**config.mk**
```make
export PLATFORM = ihp-sg13g2
export DESIGN_NAME = debug_reg_snapshot
export DESIGN_NICKNAME = d
export VERILOG_FILES = /design/src/rtl/debug_pkg.sv /design/src/rtl/debug_watch_cmp.sv /design/src/rtl/debug_reg_snapshot.sv
export SDC_FILE = /design/constraint.sdc
export NUM_CORES = 1
export LEC_CHECK = 0
export ABC_AREA = 1
export CORE_ASPECT_RATIO = 2
export CORE_MARGIN = 18
export CORE_UTILIZATION = 28
export DETAILED_ROUTE_END_ITERATION = 12
export DONT_BUFFER_PORTS = 1
export MAX_ROUTING_LAYER = Metal4
export PLACE_DENSITY_LB_ADDON = 0.15
export SKIP_LAST_GASP = 1
export SLEW_MARGIN = 20
export SYNTH_ARGS = -nofsm -noshare
export SYNTH_HDL_FRONTEND = slang
export SYNTH_SLANG_ARGS = --single-unit
```
**constraint.sdc**
```tcl
create_clock -name clk -period 2.49 [get_ports clk]
set_clock_uncertainty 0.2 [all_clocks]
set_input_delay 0.249 -clock clk [delete_from_list [all_inputs] [get_ports clk]]
set_output_delay 0.249 -clock clk [all_outputs]
set_load 0.01 [all_outputs]
```
**src/rtl/debug_pkg.sv**
```systemverilog
// Shared types and constants for the debug snapshot unit.
package debug_pkg;

  typedef enum logic {
    DBG_IDLE,
    DBG_STREAM
  } dbg_state_e;

  localparam int unsigned DBG_MISS_W = 8;
  localparam logic [DBG_MISS_W-1:0] DBG_MISS_MAX = '1;

endpackage

```
**src/rtl/debug_watch_cmp.sv**
```systemverilog
// Combinational PC/address watchpoint comparator.
module debug_watch_cmp #(
  parameter int unsigned XLEN = 32
) (
  input  logic            watch_en,
  input  logic            retire,
  input  logic [XLEN-1:0] retire_pc,
  input  logic [XLEN-1:0] watch_pc,
  output logic            watch_hit
);

  // Hit only when enabled and an instruction at the watched address retires
  always_comb begin
    watch_hit = watch_en & retire & (retire_pc == watch_pc);
  end

endmodule

```
**src/rtl/debug_reg_snapshot.sv**
```systemverilog
// Register file snapshot: single-cycle parallel capture, then a
// valid/ready stream of index-tagged words.
module debug_reg_snapshot
  import debug_pkg::*;
#(
  parameter int unsigned XLEN  = 32,
  parameter int unsigned NREGS = 32,
  parameter int unsigned CNT_W = 16,
  parameter int unsigned IDX_W = $clog2(NREGS)
) (
  input  logic                  clk,
  input  logic                  rst,
  input  logic [NREGS*XLEN-1:0] regs_flat,
  input  logic                  retire,
  input  logic [XLEN-1:0]       retire_pc,
  input  logic                  snap_req,
  input  logic                  watch_en,
  input  logic [XLEN-1:0]       watch_pc,
  input  logic                  skip_x0,
  output logic                  out_valid,
  input  logic                  out_ready,
  output logic [XLEN-1:0]       out_data,
  output logic [IDX_W-1:0]      out_idx,
  output logic                  out_last,
  output logic                  busy,
  output logic [CNT_W-1:0]      snap_count,
  output logic [DBG_MISS_W-1:0] miss_count
);

  localparam logic [IDX_W-1:0] LastIdx = IDX_W'(NREGS - 1);

  dbg_state_e state_q, state_d;

  logic [XLEN-1:0]       snap_q [NREGS];
  logic [IDX_W-1:0]      idx_q;
  logic [XLEN-1:0]       data_q;
  logic                  last_q;
  logic [CNT_W-1:0]      snap_cnt_q;
  logic [DBG_MISS_W-1:0] miss_q;

  logic                  watch_hit;
  logic                  trigger;
  logic                  load;
  logic                  miss_inc;
  logic                  advance;
  logic [IDX_W-1:0]      start_idx;
  logic [XLEN-1:0]       start_word;
  logic [IDX_W-1:0]      idx_nxt;

  debug_watch_cmp #(
    .XLEN (XLEN)
  ) u_watch_cmp (
    .watch_en  (watch_en),
    .retire    (retire),
    .retire_pc (retire_pc),
    .watch_pc  (watch_pc),
    .watch_hit (watch_hit)
  );

  // Trigger decode and per-beat helper values
  always_comb begin
    trigger    = snap_req | watch_hit;
    start_idx  = skip_x0 ? IDX_W'(1) : '0;
    start_word = skip_x0 ? regs_flat[XLEN +: XLEN] : regs_flat[0 +: XLEN];
    idx_nxt    = idx_q + 1'b1;
    advance    = (state_q == DBG_STREAM) & out_ready & ~last_q;
  end

  // State register
  always_ff @(posedge clk or posedge rst) begin
    if (rst) begin
      state_q <= DBG_IDLE;
    end else begin
      state_q <= state_d;
    end
  end

  // Next state; a trigger on the final handshake recaptures without a bubble
  always_comb begin
    state_d  = state_q;
    load     = 1'b0;
    miss_inc = 1'b0;
    case (state_q)
      DBG_IDLE: begin
        if (trigger) begin
          load    = 1'b1;
          state_d = DBG_STREAM;
        end
      end
      DBG_STREAM: begin
        if (out_ready && last_q) begin
          if (trigger) begin
            load = 1'b1;
          end else begin
            state_d = DBG_IDLE;
          end
        end else if (trigger) begin
          miss_inc = 1'b1;
        end
      end
      default: state_d = DBG_IDLE;
    endcase
  end

  // Frozen copy of the register file; contents are don't-care out of reset
  always_ff @(posedge clk) begin
    if (load) begin
      for (int i = 0; i < NREGS; i++) begin
        snap_q[i] <= regs_flat[i*XLEN +: XLEN];
      end
    end
  end

  // Registered beat fields and counters
  always_ff @(posedge clk or posedge rst) begin
    if (rst) begin
      idx_q      <= '0;
      data_q     <= '0;
      last_q     <= 1'b0;
      snap_cnt_q <= '0;
      miss_q     <= '0;
    end else begin
      if (load) begin
        // First beat comes straight from the live file, as the buffer loads in parallel
        idx_q      <= start_idx;
        data_q     <= start_word;
        last_q     <= (start_idx == LastIdx);
        snap_cnt_q <= snap_cnt_q + 1'b1;
      end else if (advance) begin
        idx_q  <= idx_nxt;
        data_q <= snap_q[idx_nxt];
        last_q <= (idx_nxt == LastIdx);
      end else if (state_d == DBG_IDLE) begin
        last_q <= 1'b0;
      end
      if (miss_inc && (miss_q != DBG_MISS_MAX)) begin
        miss_q <= miss_q + 1'b1;
      end
    end
  end

  // Outputs are straight from flops
  always_comb begin
    out_valid  = (state_q == DBG_STREAM);
    busy       = (state_q == DBG_STREAM);
    out_data   = data_q;
    out_idx    = idx_q;
    out_last   = last_q;
    snap_count = snap_cnt_q;
    miss_count = miss_q;
  end

endmodule

```
==> impl_metrics.env, run 1 <==
export IMPL_fp_dieW_um=468
export IMPL_fin_crit_sh=0.977
export IMPL_critPathCaptureType="flop"
export IMPL_wl_per_cell_um=39.7
export IMPL_gp_congestion=0.813
export IMPL_core_area_um2=372000
export IMPL_antenna_found_initial=30
export IMPL_grt_usage=0.156
export IMPL_post_dp_hpwl_mm=318
export IMPL_cts_sinks=1087
export IMPL_crit_top_cell="nand2_1"
export IMPL_crit_path_start="out_idx[2]"
export IMPL_synth_top_area_frac=0.510
export IMPL_clk_pin_slew_worst_paths_ps=30
export IMPL_grt_max_degree=64
export IMPL_violations="max-fanout violations"
export IMPL_max_freq_ghz=0.411
export IMPL_worst_pin_slew_ps=658
export IMPL_worstPathCellList="buf_2 -> inv_1 -> nor3_2 -> xnor2_1 -> buf_8 -> buf_2 -> nand3_1 -> buf_2 -> nand2_1 -> nand2_1 -> nand3_1 -> nand2_1 -> nand2_1"
export IMPL_hp_start="snap_q[31][18]"
export IMPL_clock_path_buffers=4
export IMPL_final_area_um2=146000
export IMPL_r2r_cells=13
export IMPL_ys_ff_latch=1087
export IMPL_ys_types=28
export IMPL_required_ps=2570
export IMPL_final_cells=9813
export IMPL_start_util=0.281
export IMPL_root_buffer="buf_16"
export IMPL_nWellTaps=0
export IMPL_fin_ws_ps=56.3
export IMPL_vias_per_cell=5.52
export IMPL_fin_crit_ps=2430
export IMPL_worstPathMaxFanout=7
export IMPL_nNetsFinal=10900
export IMPL_yosysTopAreaCell="dfrbpq_1"
export IMPL_vdd_drop_max_v=0.0168
export IMPL_cts_tree="built"
export IMPL_cap_violations=0
export IMPL_critPathSlowestCell="nand3_1"
export IMPL_place_area_um2=107000
export IMPL_num_rows=228
export IMPL_vias=54200
export IMPL_outcome="finished, violations left"
export IMPL_first_pass_iters=5
export IMPL_first_global_vias=55300
export IMPL_powerDensity_nw_per_um2=460
export IMPL_crit_type="flop to flop"
export IMPL_wl_mm=389
export IMPL_synthTopCellsByArea="dfrbpq_1, nand2_1, buf_16, o21ai_1, inv_1"
export IMPL_setup_viol=0
export IMPL_drt_initial_drc_count=3540
export IMPL_slew_headroom=0.738
export IMPL_cp_start_kind="flop"
export IMPL_synth_seq_area_share=0.510
export IMPL_netlist_area_um2=105000
export IMPL_dieHeight_um=900
export IMPL_drv_fanout=1
export IMPL_finalMaxSlewViolations=0
export IMPL_grt_ovfl_total=0
export IMPL_hp_class="flop to flop"
export IMPL_seqCellArea_um2=53300
export IMPL_drtAntennaViolNets=0
export IMPL_dp_cells=7754
export IMPL_critPathArrivalTime_ps=2520
export IMPL_n_fill_cell=23000
export IMPL_dieArea_um2=421000
export IMPL_multi_input_area_um2=32200
export IMPL_drive_gt1_frac=0.0674
export IMPL_area_growth_pct=39.8
export IMPL_insertion_delay_ps=410
export IMPL_numCtsBuffers=177
export IMPL_htreeDepth=5
export IMPL_r2r_start="out_idx[2]"
export IMPL_synthCells=6306
export IMPL_hold_viol=0
export IMPL_power_leakage_nw=15300
export IMPL_pin_count=1159
export IMPL_postSynthAreaPerCell_um2=16.6
export IMPL_slowest_delay_ps=560
export IMPL_drc_errors=0
export IMPL_min_path_cells=2
export IMPL_place_ws_ps=-490
export IMPL_rsz0062_at_grt="true"
export IMPL_io_buffer_count=0
export IMPL_yosysWarnings=1
export IMPL_grt_pass1_wl_mm=512
flip-flops by register name, indices dropped and copies added, names as in the netlist:
name	cells
snap_q	1024
out_data	32
out_last	1
snap_count	16
out_idx	5
miss_count	8
busy	1
cell usage in the layout (no fill, tap or decap):
cell,instances
xnor2_1,37
antennanp,17
tiehi,1024
buf_1,598
dlygate4sd3_1,1821
a22oi_1,384
inv_1,1056
buf_2,167
dfrbpq_1,1085
nand2_2,27
nand4_1,10
nor2_1,203
buf_16,209
o21ai_1,1027
nor3_2,2
a21o_1,1
a21oi_2,74
buf_4,62
nor3_1,4
buf_8,52
xor2_1,3
nor2b_1,35
a21oi_1,96
nand2_1,1358
nor2b_2,4
inv_8,2
dfrbpq_2,2
inv_4,3
nand3_1,394
inv_2,16
nor2_2,40
worst max-delay path, delay by kind of cell, from the launching register on:
kind,cells,cell delay (ps)
XOR/XNOR,1,140
buffers and inverters,5,750
AND/OR/NAND/NOR,7,1000
flip-flops,1,200
metrics by stage:
step                utilization  total power (W)  hold slack [ps]  setup TNS [ps]
floorplan                     -           0.0398             64.0               0
CTS                       0.382           0.0674             -393            -113
finish                    0.393           0.0672             85.7               0
global route              0.393           0.0704            -6.71            -305
global placement          0.287           0.0478             76.7           -6270
detailed placement        0.287           0.0479             79.4           -4750
cell families (layout without fill, tap and decap cells):
kind of cell           Yosys count  after routing  share of synthesized area
AO/OA/AOI/OAI                 1582           1582                      0.148
XOR/XNOR                        40             40                    0.00556
buffers and inverters         1519           3986                      0.182
flip-flops                    1087           1087                      0.510
other                            1           1041                  0.0000695
AND/OR/NAND/NOR               2077           2077                      0.155
layout make-up:
cell class	count	area share
diodes	17	0.000633
clock buffers	201	0.0624
clock inverters	1	0.0000373
inverters	1076	0.0406
multi-input cells	3699	0.220
flip-flops and latches	1087	0.364
tie cells	1024	0.0509
repair buffers	2708	0.261
cell usage after synthesis:
| cell type | count |
|---|---|
| xnor2_1 | 37 |
| inv_8 | 2 |
| inv_1 | 1055 |
| nor2_1 | 207 |
| a21oi_2 | 72 |
| xor2_1 | 3 |
| a21oi_1 | 98 |
| nand2_2 | 26 |
| buf_1 | 18 |
| nor2_2 | 36 |
| o21ai_1 | 1027 |
| nor3_1 | 4 |
| a21o_1 | 1 |
| nor2b_2 | 3 |
| a22oi_1 | 384 |
| dfrbpq_1 | 1087 |
| buf_4 | 79 |
| nand4_1 | 10 |
| nor2b_1 | 36 |
| buf_8 | 58 |
| nor3_2 | 2 |
| nand3_1 | 394 |
| buf_2 | 71 |
| buf_16 | 217 |
| tiehi | 1 |
| inv_4 | 3 |
| nand2_1 | 1359 |
| inv_2 | 16 |
repair_timing:
action,in CTS,in global routing
endpoints found under the hold margin,1080,240
pin swaps,4,23
gates cloned,0,0
resized for setup,12,34
hold buffers,1593,229
setup buffers,5,14
endpoints found under the setup margin,32,41
layer usage:
layer | vias up | routed length (µm) | track usage
Metal3 | 1420 | 171000 | 0.181
Metal5 | - | 0 | -
Metal4 | 0 | 13600 | 0.00260
Metal2 | 25700 | 204000 | 0.279
Metal1 | 27100 | - | -
power breakdown:
group	switching (W)	internal, W
combinational	0.00967	0.00625
sequential	0.00260	0.0308
clock	0.00616	0.0117
total	0.0184	0.0488
worst paths after layout:
kind / to / slack, ps
worst max register to register: out_data[2] / 60
min in group asynchronous: snap_count[14] / 380
worst max-delay path: out_data[2] / 60
worst min-delay path: snap_q[31][18] / 90
max in group asynchronous: out_data[5] / 1110
worst min register to register: snap_q[31][18] / 90
No activity file was read; power rests on OpenSTA's default activity.
==> run 2: changes to the inputs <==
- ABC_AREA: 1 -> default
- REMOVE_ABC_BUFFERS: default -> 1
==> run 2 against run 1 <==
  * The run ends with negative hold slack, max-fanout violations unresolved
  * Hold slack got worse by 160 ps
  * Non-clock buffer count is 608 lower
  * Core utilization increased by 1.3 points
  * Clock power hardly changed
  * Largest power group unchanged
  * Highest routed layer unchanged
==> impl_metrics.env, run 2 <==
export IMPL_synth_top_cells_by_count="dfrbpq_1, mux2_1, mux4_1"
export IMPL_vias=35900
export IMPL_synthCells=3191
export IMPL_n_fill_cell=19300
export IMPL_violations="negative hold slack, max-fanout violations"
export IMPL_drive_gt1_frac=0.0598
export IMPL_clk_pin_slew_worst_paths_ps=30
export IMPL_start_util=0.282
export IMPL_worst_pin_slew_ps=546
export IMPL_finalMaxSlewViolations=0
export IMPL_post_dp_hpwl_mm=229
export IMPL_htreeDepth=5
export IMPL_power_leakage_nw=13700
export IMPL_powerDensity_nw_per_um2=511
export IMPL_dp_cells=4388
export IMPL_critPathArrivalTime_ps=2400
export IMPL_nNetsFinal=7330
export IMPL_crit_type="flop to flop"
export IMPL_netlist_area_um2=94400
export IMPL_root_buffer="buf_16"
export IMPL_rsz0062_at_grt="true"
export IMPL_postSynthAreaPerCell_um2=29.6
export IMPL_worstPathMaxFanout=10
export IMPL_synthMostInstantiatedCell="dfrbpq_1"
export IMPL_gp_congestion=0.773
export IMPL_wl_mm=286
export IMPL_num_rows=216
export IMPL_synthTopCellsByArea="dfrbpq_1, mux2_1, mux4_1, buf_16, buf_8"
export IMPL_synth_seq_area_share=0.564
export IMPL_cp_start_kind="flop"
export IMPL_fin_ws_ps=162
export IMPL_final_cells=6278
export IMPL_io_buffer_count=0
export IMPL_clock_path_buffers=4
export IMPL_layout_commonest_cell="dlygate4sd3_1"
export IMPL_fin_crit_sh=0.935
export IMPL_grt_max_degree=35
export IMPL_antenna_found_initial=12
export IMPL_vias_per_cell=5.72
export IMPL_first_global_vias=36600
export IMPL_hold_viol=15
export IMPL_critPathCaptureType="flop"
export IMPL_core_area_um2=335000
export IMPL_fp_dieW_um=447
export IMPL_pin_count=1159
export IMPL_synth_top_area_frac=0.564
export IMPL_setup_viol=0
export IMPL_area_growth_pct=44.0
export IMPL_outcome="finished, violations left"
export IMPL_total_power_w=0.0695
export IMPL_drt_initial_drc_count=1654
export IMPL_cts_sinks=1087
export IMPL_grt_ovfl_total=0
export IMPL_cap_violations=0
export IMPL_yosysTopAreaCell="dfrbpq_1"
export IMPL_drc_errors=0
export IMPL_numCtsBuffers=177
export IMPL_place_ws_ps=46.4
export IMPL_whs_ps=-70.9
export IMPL_hp_class="input pin to flop"
export IMPL_dieHeight_um=857
export IMPL_drv_fanout=3
export IMPL_wl_per_cell_um=45.6
export IMPL_nWellTaps=0
export IMPL_max_freq_ghz=0.430
export IMPL_top_register="snap_q"
export IMPL_yosys_most_used_dff="dfrbpq_1"
export IMPL_grt_pass1_wl_mm=376
export IMPL_ys_types=35
export IMPL_required_ps=2560
export IMPL_utilization=0.406
export IMPL_cts_setup_buffers=0
export IMPL_fin_crit_ps=2330
export IMPL_insertion_delay_ps=400
export IMPL_yosysWarnings=1
export IMPL_largest_reg_flops=1024
export IMPL_vdd_drop_max_v=0.0103
export IMPL_dieArea_um2=383000
export IMPL_fin_tns_setup_ps=0
export IMPL_ys_ff_latch=1087
export IMPL_drtAntennaViolNets=0
export IMPL_first_pass_iters=5
export IMPL_cts_tree="built"
export IMPL_slew_headroom=0.782
export IMPL_grt_usage=0.127
export IMPL_final_cell_mix="dlygate4sd3_1, dfrbpq_1, mux2_1"
==> run 2: changes by cell type in the layout (fill, tap and decap cells not counted), sizes merged, moves of 268 or more <==
cell   before   now
mux4        0   268
a22oi     384    74
mux2        0  1075
buf      1088   634
o21ai    1027    33
nand3     394    93
inv      1077    11
nand2    1385    81
==> run 2: logic make-up (layout without fill, tap and decap cells) <==
group           after synthesis  after routing  synth area share
buf+inv                     268           2312            0.0689
other cells                   1           1044         0.0000769
xor+xnor                     58             58           0.00892
flops                      1087           1087             0.564
simple gates                263            263            0.0245
mux                        1343           1343             0.315
compound gates              171            171            0.0186
==> run 2: worst paths after layout <==
path	depth (start not counted)	endpoint	start	slack, ps
min in group asynchronous	1	out_last	rst	300
max in group asynchronous	2	out_data[1]	rst	1440
setup / recovery	9	snap_q[27][15]	out_last	160
hold reg to reg	2	out_last	busy	100
hold / removal	2	out_data[28]	skip_x0	-70
setup reg to reg	9	snap_q[27][15]	out_last	160
==> run 2: area by class of cell <==
class,count,area (µm²),share of cell area
clock inverter,1,5.44,0.0000401
antenna,20,109,0.000801
sequential,1087,53300,0.392
inverter,10,54.4,0.000401
tie,1024,7430,0.0547
timing repair buffer,2100,31300,0.230
clock buffer,201,9120,0.0671
multi-input combinational,1835,34600,0.255
==> run 2: critical path, stage by stage, from the launching register on <==
cell and delay (ps):
dfrbpq_1 250, a21oi_2 140, nor3_2 130, a21o_2 200, buf_16 120, buf_2 150, buf_2 170, buf_1 250
mux2_1 210, dlygate4sd3_1 380
==> run 2: what timing repair did <==
item	4_1_cts	5_1_grt
hold buffers	919	749
setup endpoints to repair	0	90
gates resized for setup	0	6
hold endpoints to repair	1067	588
==> run 2: report_power, final <==
group	switching [W]	total, W	internal, W
clock	0.00600	0.0178	0.0117
sequential	0.00197	0.0322	0.0303
combinational	0.00690	0.0195	0.0126
total	0.0149	0.0695	0.0546
==> run 2: metrics by stage <==
stage	hold slack (ps)	cell area, µm²
final	-70.9	136000
after global routing	-34.4	136000
after CTS	-396	124000
after detailed placement	88.7	99400
after global placement	74.9	99400
after floorplan	79.7	95400
==> run 2: routing by layer <==
metal | up-vias | share of wire | global-route usage | wire length, µm
Metal3 | 484 | 0.46 | 0.152 | 130000
Metal1 | 18300 | - | - | -
Metal5 | - | 0 | - | 0
Metal4 | 0 | 0.017 | 0.0000860 | 4920
Metal2 | 17100 | 0.53 | 0.221 | 151000
